--- config.mk ---
export PLATFORM = asap7
export DESIGN_NAME = rr_enum_arbiter
export DESIGN_NICKNAME = d
export VERILOG_FILES = /design/src/rtl/arb_sched_pkg.sv /design/src/rtl/rr_pick.sv /design/src/rtl/rr_enum_arbiter.sv
export SDC_FILE = /design/constraint.sdc
export NUM_CORES = 1
export LEC_CHECK = 0
export BUFFER_PORTS_ARGS = -buffer_cell BUFx2_ASAP7_75t_R
export CELL_PAD_IN_SITES_DETAIL_PLACEMENT = 1
export CELL_PAD_IN_SITES_GLOBAL_PLACEMENT = 1
export CORE_ASPECT_RATIO = 1.1
export CORE_MARGIN = 1
export CORE_UTILIZATION = 30
export CORNER = BC
export CTS_BUF_LIST = BUFx4_ASAP7_75t_R BUFx8_ASAP7_75t_R
export DETAILED_ROUTE_END_ITERATION = 12
export HOLD_SLACK_MARGIN = 2.0
export PLACE_DENSITY_LB_ADDON = 0.1
export SLEW_MARGIN = 20
export SYNTH_ARGS = -nofsm -noshare
export SYNTH_HDL_FRONTEND = slang
export SYNTH_SLANG_ARGS = --single-unit
--- constraint.sdc ---
# times in ps, capacitances in fF
create_clock -name clk -period 610 [get_ports clk]
set_clock_uncertainty 5 [all_clocks]
set_input_delay 61 -clock clk [delete_from_list [all_inputs] [get_ports clk]]
set_output_delay 61 -clock clk [all_outputs]
set_load 0.5 [all_outputs]
--- src/rtl/arb_sched_pkg.sv ---
// rtl/arb_sched_pkg.sv - shared types and helpers for the round-robin arbiter
package arb_sched_pkg;

   localparam int NUM_REQ = 4;
   localparam int ID_W    = 2;

   // S_IDLE=0, S_GNT0..S_GNT3=1..4, S_RECOVER=5; 6 and 7 are illegal
   typedef enum logic [2:0] {
      S_IDLE,
      S_GNT[4],
      S_RECOVER
   } arb_state_t;

   // Requester index owning a grant state; 0 for every non-grant state
   function automatic logic [ID_W-1:0] state_to_id(input arb_state_t s);
      logic [ID_W-1:0] id;
      id = '0;
      case (s)
         S_GNT0:  id = 2'd0;
         S_GNT1:  id = 2'd1;
         S_GNT2:  id = 2'd2;
         S_GNT3:  id = 2'd3;
         default: id = '0;
      endcase
      return id;
   endfunction

   // Grant state for a requester index
   function automatic arb_state_t id_to_state(input logic [ID_W-1:0] id);
      arb_state_t s;
      s = S_GNT0;
      case (id)
         2'd0:    s = S_GNT0;
         2'd1:    s = S_GNT1;
         2'd2:    s = S_GNT2;
         default: s = S_GNT3;
      endcase
      return s;
   endfunction

   // True for any of the four grant states
   function automatic logic is_gnt_state(input arb_state_t s);
      return (s == S_GNT0) || (s == S_GNT1) || (s == S_GNT2) || (s == S_GNT3);
   endfunction

endpackage

--- src/rtl/rr_pick.sv ---
// rtl/rr_pick.sv - rotating-priority requester selection
module rr_pick
   import arb_sched_pkg::*;
(
   input  logic [NUM_REQ-1:0] req,
   input  logic [ID_W-1:0]    last_id,
   output logic               any,
   output logic [ID_W-1:0]    pick
);

   logic [ID_W-1:0] idx;
   logic            found;

   // Scan last_id+1, last_id+2, ... with natural 2-bit wrap; last_id itself is checked last
   always_comb begin
      any   = |req;
      pick  = '0;
      found = 1'b0;
      idx   = '0;
      for (int k = 1; k <= NUM_REQ; k++) begin
         idx = last_id + ID_W'(k);
         if (!found && req[idx]) begin
            pick  = idx;
            found = 1'b1;
         end
      end
   end

endmodule

--- src/rtl/rr_enum_arbiter.sv ---
// rtl/rr_enum_arbiter.sv - 4-way round-robin arbiter with hold limit and recovery gap
module rr_enum_arbiter
   import arb_sched_pkg::*;
#(
   parameter int MAX_HOLD = 8
)
(
   input  logic               clk,
   input  logic               rst,
   input  logic [NUM_REQ-1:0] req,
   input  logic [NUM_REQ-1:0] done,
   output logic [NUM_REQ-1:0] gnt,
   output logic               gnt_valid,
   output logic [ID_W-1:0]    gnt_id,
   output logic               timeout,
   output logic [2:0]         state_o
);

   localparam int CNT_W = $clog2(MAX_HOLD + 1);
   localparam logic [CNT_W-1:0] HOLD_SAT  = CNT_W'(MAX_HOLD);
   localparam logic [CNT_W-1:0] HOLD_LAST = CNT_W'(MAX_HOLD - 1);

   arb_state_t         state_q, state_d;
   logic [ID_W-1:0]    last_id_q, last_id_d;
   logic [CNT_W-1:0]   hold_cnt_q, hold_cnt_d;
   logic [NUM_REQ-1:0] gnt_q, gnt_d;
   logic               gnt_valid_q, gnt_valid_d;
   logic [ID_W-1:0]    gnt_id_q, gnt_id_d;
   logic               timeout_q, timeout_d;

   logic               pick_any;
   logic [ID_W-1:0]    pick_id;
   logic [ID_W-1:0]    cur_id;
   logic               release_now;

   rr_pick u_pick (
      .req     (req),
      .last_id (last_id_q),
      .any     (pick_any),
      .pick    (pick_id)
   );

   // State, pointer, counter and registered outputs; reset kills any grant immediately
   always_ff @(posedge clk or posedge rst) begin
      if (rst) begin
         state_q     <= S_IDLE;
         last_id_q   <= 2'd3;
         hold_cnt_q  <= '0;
         gnt_q       <= '0;
         gnt_valid_q <= 1'b0;
         gnt_id_q    <= '0;
         timeout_q   <= 1'b0;
      end else begin
         state_q     <= state_d;
         last_id_q   <= last_id_d;
         hold_cnt_q  <= hold_cnt_d;
         gnt_q       <= gnt_d;
         gnt_valid_q <= gnt_valid_d;
         gnt_id_q    <= gnt_id_d;
         timeout_q   <= timeout_d;
      end
   end

   // Next-state: grant from idle, release or revoke from a grant, one recovery cycle
   always_comb begin
      state_d     = state_q;
      last_id_d   = last_id_q;
      hold_cnt_d  = hold_cnt_q;
      timeout_d   = 1'b0;
      cur_id      = state_to_id(state_q);
      release_now = 1'b0;
      case (state_q)
         S_IDLE: begin
            if (pick_any) begin
               state_d    = id_to_state(pick_id);
               last_id_d  = pick_id;
               hold_cnt_d = '0;
            end
         end
         S_GNT0, S_GNT1, S_GNT2, S_GNT3: begin
            release_now = done[cur_id] || !req[cur_id];
            if (hold_cnt_q != HOLD_SAT) begin
               hold_cnt_d = hold_cnt_q + 1'b1;
            end
            if (release_now) begin
               state_d = S_RECOVER;
            end else if (hold_cnt_q == HOLD_LAST) begin
               state_d   = S_RECOVER;
               timeout_d = 1'b1;
            end
         end
         S_RECOVER: state_d = S_IDLE;
         default:   state_d = S_IDLE;
      endcase
   end

   // Output decode from the next state so outputs track state_q cycle for cycle
   always_comb begin
      gnt_d       = '0;
      gnt_valid_d = 1'b0;
      gnt_id_d    = '0;
      if (is_gnt_state(state_d)) begin
         gnt_valid_d = 1'b1;
         gnt_id_d    = state_to_id(state_d);
         gnt_d       = NUM_REQ'(1) << state_to_id(state_d);
      end
   end

   assign gnt       = gnt_q;
   assign gnt_valid = gnt_valid_q;
   assign gnt_id    = gnt_id_q;
   assign timeout   = timeout_q;
   assign state_o   = state_q;

endmodule

Word level (Yosys, flattened, before mapping). Index checks and enable logic that the tools add are counted.

Flip-flop bits (word level): 17. Output and inout bits: 11. Input port bits: 10.

Muxes and demuxes: 36. Magnitude comparators: 5. Shifts and indexed selects: 1. Add/subtract/negate cells: 4. Reductions and logical operators: 18. Equality and inequality tests: 14.

Operators with widths (number): $lt 2x3->1 const B (5); $mux 1 (13); $bmux 1 s2 (6); $eq 3x2->1 const B (4); $mux 2 (6); $mux 4 (3); $pmux 2 s3 (2); $mux 3 (3); $pmux 3 s3 (1); $pmux 4 s2 (1); $reduce_or 4->1 (2); $eq 3x1->1 const B (2); $eq 3x3->1 const B (2); $pmux 3 s2 (1); $add 2x2->2 const B (2); $add 4x1->4 const B (1); $eq 4x3->1 const B (1); $logic_not 1->1 (4); $logic_or 1x1->1 (4); $ne 2x2->1 const B (2); $ne 4x4->1 const B (1); $shl 1x2->4 const A (1); $logic_and 1x1->1 (3); $logic_not 3->1 (1); other kinds (7) (7).

Longest topological paths before layout. Gate-level depths: netlist (run 1).

Depth after elaboration: 24. Gate-level depth with buffers: 9. Gate-level depth less buffers: 8.

Hierarchy. From an unflattened synthesis (run 1), not the netlist that was laid out.

Cell total of the unflattened synthesis: 106. Area, all modules: 14.799 µm².

By module, submodules not included: rr_enum_arbiter (cells each 90, seq. area each 6.444 µm², area each 13.501 µm², instances 1); rr_pick (cells each 16, seq. area each 0.000 µm², area each 1.298 µm², instances 1).

Worst setup path after synthesis (run 1). OpenSTA, ideal clock, no wires.

Kind: input to register. From: in req[1]. To: reg gnt_valid_q, in the netlist gnt_valid. Setup slack: 380.1 ps. Arrival time: 210.3 ps. Buffers on the path: 1. Setup time: 14.7 ps. Cell stages on the path: 8. Path through: AND2x4 -> AO32x1 -> OA221x2 -> OA21x2 -> AO32x1 -> BUFx6f -> NOR2x1 -> XNOR2x2.

Longest elaborated chain between the ends: 21. Elaborated cells between the ends (all ways): 41.

RTL lines: from (decl) (line rr_enum_arbiter.sv:10) `input logic [NUM_REQ-1:0] req,`; $bmux 1 s2 (line rr_pick.sv:22) `if (!found && req[idx]) begin`; $mux 1 (implied by the code) (line rr_pick.sv:22); $mux 1 (line rr_pick.sv:22); $logic_not 1->1 (line rr_pick.sv:22); $logic_and 1x1->1 (line rr_pick.sv:22); $mux 1 (line rr_pick.sv:22); $logic_not 1->1 (line rr_pick.sv:22); $logic_and 1x1->1 (line rr_pick.sv:22); (+6 left out); $mux 3 (line rr_enum_arbiter.sv:74) `if (pick_any) begin`; $pmux 3 s2 (*) (line rr_enum_arbiter.sv:72) `case (state_q)`; net state_d[1] (line rr_enum_arbiter.sv:23) `arb_state_t state_q, state_d;`; $eq 3x1->1 or $eq 3x2->1 (tied branches) (line arb_sched_pkg.sv:43) `return (s == S_GNT0) || (s == S_GNT1) || (s == S_GNT2) || (s == S_GNT3);`; $logic_or 1x1->1 (2 in a row) (line arb_sched_pkg.sv:43); $logic_or 1x1->1 (*) (line arb_sched_pkg.sv:43); $mux 1 (*) (line rr_enum_arbiter.sv:102) `if (is_gnt_state(state_d)) begin`; net gnt_valid_d (line rr_enum_arbiter.sv:27) `logic gnt_valid_q, gnt_valid_d;`; to (signal assigned) (line rr_enum_arbiter.sv:58) `gnt_valid_q <= gnt_valid_d;`; to (decl) (line rr_enum_arbiter.sv:27).

The timed path passes the listed nets; every way through them passes the cells marked *. The select of a mux whose other input is x is not followed. A chain may end at the register's enable or synchronous reset.

Worst setup path after layout (run 1).
From: reg state_q[0], in the netlist state_o[0]. To: reg gnt_valid_q, in the netlist gnt_valid.

Longest elaborated chain between the ends: 13. Elaborated cells between the ends (all ways): 25.

RTL lines: from (decl) (line rr_enum_arbiter.sv:23); from (signal assigned) (line rr_enum_arbiter.sv:54) `state_q <= state_d;`; $eq 3x3->1 or $eq 3x2->1 (tied branches) (line arb_sched_pkg.sv:18, rr_enum_arbiter.sv:72); $pmux 2 s3 (line arb_sched_pkg.sv:18) `case (s)`; $bmux 1 s2 (line rr_enum_arbiter.sv:81) `release_now = done[cur_id] || !req[cur_id];`; $mux 1 (implied by the code) (line rr_enum_arbiter.sv:81); $logic_not 1->1 (line rr_enum_arbiter.sv:81); $logic_or 1x1->1 (line rr_enum_arbiter.sv:81); $mux 3 (line rr_enum_arbiter.sv:85) `if (release_now) begin`; $pmux 3 s2 (*) (line rr_enum_arbiter.sv:72); $eq 3x1->1 or $eq 3x2->1 (tied branches) (line arb_sched_pkg.sv:43); $logic_or 1x1->1 (2 in a row) (line arb_sched_pkg.sv:43); $logic_or 1x1->1 (*) (line arb_sched_pkg.sv:43); $mux 1 (*) (line rr_enum_arbiter.sv:102); net gnt_valid_d (line rr_enum_arbiter.sv:27).

Marks and branches as above.

==> out/metrics.cfg, run 1 <==
[power_and_ir_drop]
power.leakage_uw = 0.00845
pwr_density_cell_mw_per_mm2 = 14600
peakVddDrop_mv = 1.87

[worst_setup_path]
crit_family = compound AO/OA/AOI/OAI gates
critical-path-slowest-cell = DFFASRHQNx1
crit_fanout = 8
path_cells = AND2x4, AO32x1, OA221x2, OA21x2, AO32x1, NOR2x1, XNOR2x2
cp.required_ps = 631
cpPeakStageDelay_ps = 64
cp-start-kind = flop
crit_type = reg2reg
cp.arrival_ps = 273
crit_buf_inv = 0
crit_path_end_kind = flop
crit_path_frequent_cell = AO32x1

[routing]
routed_wl_um = 267
m3_length_um = 127
num_vias = 1007
dr.pass1.iters = 4
final_antenna_net_count = 0
wire_per_inst_um = 1.36
m4WireLength_um = 26
drt_iter0_drc = 35
drc = 0
vias_per_cell = 5.14
wl_m2_um = 108

[global_routing]
grt_pass1_vias = 1027
grt-ovfl-total = 0
grt_pass1_wl_um = 462
grt_usage_pct = 4.39
grt_start_max_net_pins = 18

[clock_network]
cts_root_buf = BUFx4
cts_resized = 0
cts_setup_buffers = 0
cts.sinks = 17
clk_transition_reported_paths_ps = 15
cts_hold_buf = 0
clk_latency_ps = 38
clockBufferDepth = 2
htree_levels = 1
cts_buffers = 3
cts_tree = done

[run_status]
status = complete, no violations

[layout]
fillCellCount = 309
diodes = 0
layout-drive-gt1-share_pct = 36.8
synthToLayoutAreaGrowth_pct = 24.3
utilization_pct = 39.5
final_area_um2 = 18.4
final_nets = 155

[logic_synthesis]
synthArstFlopShare_pct = 100
synthCells = 108
synth_cell_type_count = 29
ys_warn_count = 1
syn_area_um2 = 14.8
synth-seq-cells = 17
synth.top_cells.by_area = DFFASRHQNx1 44%, INVx1 7.1%, XNOR2x2 5.4%
synth_top_cell_area_share_pct = 43.5
ys.flop_type = DFFASRHQNx1
syn_avg_cell_area_um2 = 0.137
seq_area_frac_synth_pct = 43.5
synth_top_cell_by_area = DFFASRHQNx1

[floorplan]
initial_core_util_pct = 31.8
core_um2 = 46.6
die-area_um2 = 81.5
rows = 26
io_pins = 21
chipWidth_um = 8.70
die_h_um = 9.37

[placement]
gp_congestion = 0.502
place_ws_ps = 355
placedInstanceArea_um2 = 18.1
portBuffers = 20
dp_hpwl_um = 221

[sta]
final_hold_viol_count = 0
hold_ws_ps = 41.7
worstMarginPinSlew_ps = 108
timing.final.ws_setup_ps = 358
fin_crit_sh_pct = 41.3
relSlewSlack_pct = 66.3
drv_slew = 0
setup_viol = 0
tns_ps = 0
period_needed_ps = 252
fmaxAchievable_mhz = 3970
rsz0062_at_grt = false

[hold_path]
hp-class = in2async

[flow_run]
drv_cap = 0

-- layer usage --
| layer | vias up | part of all wire (%) | global-route usage, % |
|---|---|---|---|
| M1 | 406 | - | - |
| M2 | 565 | 40 | 9.28 |
| M3 | 34 | 48 | 8.56 |
| M4 | 2 | 9.7 | 1.91 |
| M5 | 0 | 1.9 | 1.69 |
| M6 | 0 | 0 | 0 |
| M7 | - | 0 | 0 |
-- sequential cells by signal, summed over array words and instances, names as in the netlist --
| name | count |
|---|---|
| gnt | 4 |
| gnt_id | 2 |
| gnt_valid | 1 |
| hold_cnt_q | 4 |
| last_id_q | 2 |
| state_o | 3 |
| timeout | 1 |
-- stage by stage --
| stage | std cells | total power [µW] |
|---|---|---|
| detailed placement | 192 | 245 |
| CTS | 196 | 270 |
| global route | 196 | 279 |
| floorplan | 124 | 227 |
| finish | 196 | 268 |
| global placement | 192 | 243 |
-- where the power goes --
group / leakage [µW] / internal [µW] / switching [µW]
registers: 0.00188 / 65.0 / 19.7
clock network: 0.000261 / 12.3 / 13.2
logic: 0.00631 / 87.4 / 70.6
-- worst paths after layout --
path | startpoint | to | slack (ps) | cells after the start
min in group clk | hold_cnt_q[2] | hold_cnt_q[2] | 51 | 2
min | rst | state_o[0] | 42 | 2
min reg2reg | hold_cnt_q[2] | hold_cnt_q[2] | 51 | 2
max in group asynchronous | rst | last_id_q[0] | 514 | 2
max reg2reg | state_o[0] | gnt_valid | 358 | 7
max | state_o[0] | gnt_valid | 358 | 7
-- cells in the final DEF, fill, tap and decap left out, drive strengths merged --
cell type | netlist | routed
INV | 27 | 28
BUF | 4 | 23
DFFASRHQN | 17 | 17
TIEHI | 1 | 17
AO21 | 8 | 8
OA21 | 7 | 7
NAND2 | 5 | 5
XNOR2 | 5 | 5
AND2 | 5 | 5
AND3 | 4 | 4
OR2 | 4 | 4
OA211 | 3 | 3
AO32 | 3 | 3
AO22 | 2 | 2
AO221 | 2 | 2
OR3 | 2 | 2
NOR2 | 2 | 2
OR4 | 1 | 1
OAI21 | 1 | 1
AND5 | 1 | 1
OA221 | 1 | 1
AOI211 | 1 | 1
OA22 | 1 | 1
NOR3 | 1 | 1
-- synth_stat cells, types with 2 or more instances --
library cell	number
AO32x1	3
BUFx6f	2
OA211x2	3
INVx2	2
BUFx2	2
OA21x2	7
AND3x1	4
AO22x1	2
XNOR2x2	5
AO21x1	8
INVx1	24
OR3x1	2
AO221x1	2
AND2x4	2
NAND2x1	5
DFFASRHQNx1	17
NOR2x1	2
OR2x2	3
AND2x2	3
-- layout make-up --
class	count	area (µm²)	area share [%]
clock buffer	3	0.306	1.66
tap	52	1.52	8.23
inverter	27	1.24	6.73
multi-input combinational	59	6.65	36.1
sequential	17	6.44	35.0
clock inverter	1	0.0583	0.317
tie	17	0.744	4.04
timing repair buffer	20	1.46	7.92
-- worst reg2reg max path: cells and delay by family (launching register included) --
kind / cells / stage delay [ps]
AOI/OAI and AO/OA: 4 / 111
DFF: 1 / 64
and+or+nand+nor: 2 / 39
xor gates and xnor gates: 1 / 22
-- kinds of logic after synthesis --
family,synth area share (%)
AND/OR/NAND/NOR,16.9
flip-flops,43.5
XOR/XNOR,5.41
buffers and inverters,11.3
other,0.295
AO/OA/AOI/OAI,22.5
(Power assumes the default switching activity.)
==> run 2, diff against run 1 <==
==> constraint.sdc (replaced) <==
# times in ps, capacitances in fF
create_clock -name clk -period 244 [get_ports clk]
set_clock_uncertainty 5 [all_clocks]
set_input_delay 24.4 -clock clk [delete_from_list [all_inputs] [get_ports clk]]
set_output_delay 24.4 -clock clk [all_outputs]
set_load 0.5 [all_outputs]
==> out/metrics.cfg, run 2 (synthesis results as in run 1) <==
[run_status]
status = complete, no violations

[sta]
period_needed_ps = 229
timing.final.ws_setup_ps = 15.2
tns_ps = 0
fmaxAchievable_mhz = 4370
fin_crit_sh_pct = 93.8
relSlewSlack_pct = 65.2
rsz0062_at_grt = false
setup_viol = 0
final_hold_viol_count = 0
drv_slew = 0
worstMarginPinSlew_ps = 111

[worst_setup_path]
critical-path-slowest-cell = DFFASRHQNx1
crit_buf_inv = 1
cp.arrival_ps = 250
path_cells = INVx1, OA211x2, AO221x1, XNOR2x2, AO32x1, NOR2x1, XNOR2x2
cpPeakStageDelay_ps = 53
cp.required_ps = 265
crit_family = compound AO/OA/AOI/OAI gates
crit_path_end_kind = flop
crit_type = reg2reg
cp-start-kind = flop
crit_path_frequent_cell = XNOR2x2
crit_fanout = 5

[global_routing]
grt_pass1_vias = 1005
grt-ovfl-total = 0
grt_pass1_wl_um = 446
grt_start_max_net_pins = 18
grt_usage_pct = 4.46

[floorplan]
core_um2 = 46.6
io_pins = 21
rows = 26
die-area_um2 = 81.5
initial_core_util_pct = 31.8
chipWidth_um = 8.70
die_h_um = 9.37

[clock_network]
cts_resized = 0
cts_buffers = 3
cts_hold_buf = 0
clockBufferDepth = 2
cts_tree = done
cts_setup_buffers = 0
clk_transition_reported_paths_ps = 15
clk_latency_ps = 38
cts_root_buf = BUFx4
cts.sinks = 17
htree_levels = 1

[flow_run]
drv_cap = 0

[placement]
place_ws_ps = 17.0
gp_congestion = 0.504
portBuffers = 20
dp_hpwl_um = 221

[layout]
synthToLayoutAreaGrowth_pct = 26.4
final_nets = 158
mostFrequentLayoutCells = 24 x INVx1, 20 x BUFx2, 17 x DFFASRHQNx1, 17 x TIEHIx1, 8 x AO21x1
diodes = 0
layout_commonest_cell = INVx1
layout-drive-gt1-share_pct = 38.1
fillCellCount = 317

[power_and_ir_drop]
peakVddDrop_mv = 4.98
power.leakage_uw = 0.00871
pwr_density_cell_mw_per_mm2 = 36900

[routing]
wire_per_inst_um = 1.37
drt_iter0_drc = 35
final_antenna_net_count = 0
drc = 0
wl_m2_um = 115
dr.pass1.iters = 2
vias_per_cell = 5.05
m4WireLength_um = 22
num_vias = 1005
routed_wl_um = 272
m3_length_um = 125

[hold_path]
hp-class = in2async

==> run 2: path summary, 6_finish.rpt <==
kind	start	end	slack, ps	depth (start not counted)
setup / recovery	last_id_q[1]	gnt_valid	15	7
hold / removal	rst	hold_cnt_q[2]	6	2
setup reg to reg	last_id_q[1]	gnt_valid	15	7
hold reg to reg	hold_cnt_q[2]	hold_cnt_q[2]	51	2
max in group asynchronous	rst	last_id_q[0]	183	2
min in group clk	done[3]	timeout	24	4
==> run 2: per-layer routing <==
metal  global-route usage, %  part of all wire, %  up-vias
M6                         0                    0        0
M2                      9.12                   42      560
M5                      2.32                  3.3        0
M1                         -                    -      412
M3                      8.28                   46       29
M7                         0                    0        -
M4                      2.21                  8.1        4
==> run 2: layout make-up <==
type                    count  area (µm²)  area share, %
clock buffers               4       0.408           2.18
tie cells                  17       0.744           3.97
flip-flops and latches     17        6.44           34.4
repair buffers             23        1.72           9.19
inverters                  27        1.24           6.62
well taps                  52        1.52           8.10
multi-input cells          59        6.65           35.5
==> run 2: power by group <==
group / switching, µW / total, µW / internal [µW]
Sequential: 41.1 / 203 / 162
Clock: 32.9 / 72.0 / 39.1
Combinational: 186 / 415 / 229
==> run 2: worst reg2reg max path: stages (launching register included) <==
cell,delay (ps)
DFFASRHQNx1,53
INVx1,17
OA211x2,31
AO221x1,27
XNOR2x2,22
AO32x1,28
NOR2x1,13
XNOR2x2,22
==> run 2: metrics by stage <==
step                      hold WS (ps)  std cells  utilization [%]  instance area [µm²]  power (µW)
after detailed placement          48.9        195             39.3                 18.3         625
after global placement            48.2        195             39.3                 18.3         620
final                             6.13        199             40.2                 18.7         690
after floorplan                   28.8        124                -                 15.5         568
after global routing              8.90        199             40.2                 18.7         721
after CTS                         7.02        199             40.2                 18.7         698
==> run 3, diff against run 2 <==
--- a/config.mk
+++ b/config.mk
@@ -5,7 +5,7 @@
 export SDC_FILE = /design/constraint.sdc
 export NUM_CORES = 1
 export LEC_CHECK = 0
-export BUFFER_PORTS_ARGS = -buffer_cell BUFx2_ASAP7_75t_R
+export BUFFER_PORTS_ARGS = -buffer_cell BUFx4_ASAP7_75t_R
 export CELL_PAD_IN_SITES_DETAIL_PLACEMENT = 1
 export CELL_PAD_IN_SITES_GLOBAL_PLACEMENT = 1
 export CORE_ASPECT_RATIO = 1.1
==> out/metrics.cfg, run 3 (synthesis results as in run 1) <==
[run_status]
status = complete, no violations

[worst_setup_path]
cpPeakStageDelay_ps = 54
crit_start = last_id_q[1]
crit_fanout = 5
cp.required_ps = 266
cp.arrival_ps = 253
cp-endpoint = gnt_valid
crit_family = compound AO/OA/AOI/OAI gates
path_depth = 7
worstReg2RegStart = last_id_q[1]
crit_type = reg2reg
rr_worst_depth = 7
reg2reg_to = gnt_valid
critical-path-slowest-cell = DFFASRHQNx1
crit_buf_inv = 1
crit_path_end_kind = flop
path_cells = INVx1, OA211x2, AO221x1, XNOR2x2, AO32x1, NOR2x1, XNOR2x2
cp-start-kind = flop
crit_path_frequent_cell = XNOR2x2
worst-r2r-setup-slack_ps = 12

[global_routing]
grt_pass1_wl_um = 465
grt_usage_pct = 4.48
grt-ovfl-total = 0
grt_start_max_net_pins = 18
grtUsagem4_pct = 1.66
use_m2_pct = 9.96
use_m3_pct = 8.44
grt_pass1_vias = 1037
grt.busiest_layer = M2

[layout]
fillCellCount = 304
synthToLayoutAreaGrowth_pct = 29.4
layout_commonest_cell = INVx1
diodes = 0
seq_area_um2 = 6.44
layout-drive-gt1-share_pct = 37.7
mostFrequentLayoutCells = 24 x INVx1, 23 x BUFx4, 17 x DFFASRHQNx1, 17 x TIEHIx1, 8 x AO21x1
final_nets = 157
multi_input_area_um2 = 6.65
final_area_um2 = 19.2

[floorplan]
rows = 26
die-area_um2 = 81.5
chipWidth_um = 8.70
core_um2 = 46.6
io_pins = 21
initial_core_util_pct = 31.8
die_h_um = 9.37

[placement]
portBuffers = 20
placedInstanceArea_um2 = 18.8
dp_hpwl_um = 222
gp_congestion = 0.504

[routing]
dr.pass1.iters = 2
final_antenna_net_count = 0
num_vias = 1039
vias_per_cell = 5.25
drc = 0
routed_wl_um = 274
drt_iter0_drc = 43
wire_per_inst_um = 1.38

[clock_network]
cts_setup_buffers = 0
clk_latency_ps = 38
htree_levels = 1
cts.sinks = 17
cts_hold_buf = 0
cts_root_buf = BUFx4
clk_transition_reported_paths_ps = 16
cts_buffers = 3
clockBufferDepth = 2
cts_resized = 0
cts_tree = done

[flow_run]
drv_cap = 0

[sta]
worstMarginPinSlew_ps = 111
fmaxAchievable_mhz = 4320
relSlewSlack_pct = 65.4
setup_viol = 0
tns_ps = 0
fin_crit_sh_pct = 94.9
final_hold_viol_count = 0
period_needed_ps = 232
rsz0062_at_grt = false
drv_slew = 0

[power_and_ir_drop]
peakVddDrop_mv = 5.08
pwr_density_cell_mw_per_mm2 = 36400
power.leakage_uw = 0.00927

[hold_path]
hp-class = in2async

## run 3: per-stage QoR
step	hold WS, ps	utilization [%]	setup WS (ps)	total power, µW	std cells
final	10.9	41.1	12.4	698	198
after global placement	49.4	40.3	18.2	635	194
after global routing	13.6	41.1	6.86	727	198
after floorplan	28.8	-	14.8	568	124
after detailed placement	49.4	40.3	15.3	639	194
after CTS	12.4	41.1	13.6	706	198
## run 3: worst min path at each step
stage	start	endpoint	slack, ps	depth (start not counted)
global placement	hold_cnt_q[2]	hold_cnt_q[2]	49	2
global route	rst	state_o[0]	14	2
floorplan	rst	gnt[0]	29	1
CTS	rst	hold_cnt_q[2]	12	2
detailed placement	hold_cnt_q[2]	hold_cnt_q[2]	49	2
finish	rst	hold_cnt_q[2]	11	2
## run 3: cell type report
type                       instances  area share (%)
multi-input combinational         59            34.7
tie                               17            3.88
inverter                          27            6.46
timing repair buffer              22            11.6
tap                               52            7.91
clock buffer                       3            1.60
clock inverter                     1           0.304
sequential                        17            33.6
## run 3: power by group
group          internal (µW)  leakage (µW)  switching (µW)  total (µW)
Clock                   30.9      0.000261            34.4        65.3
Sequential               162       0.00188            41.9         204
Combinational            244       0.00713             185         429
Total                    437       0.00927             261         698
## run 3: metal layers
metal | routed length, µm | up-vias
M2 | 118 | 578
M7 | 0 | -
M3 | 127 | 44
M1 | - | 410
M5 | 7 | 0
M6 | 0 | 0
M4 | 20 | 7
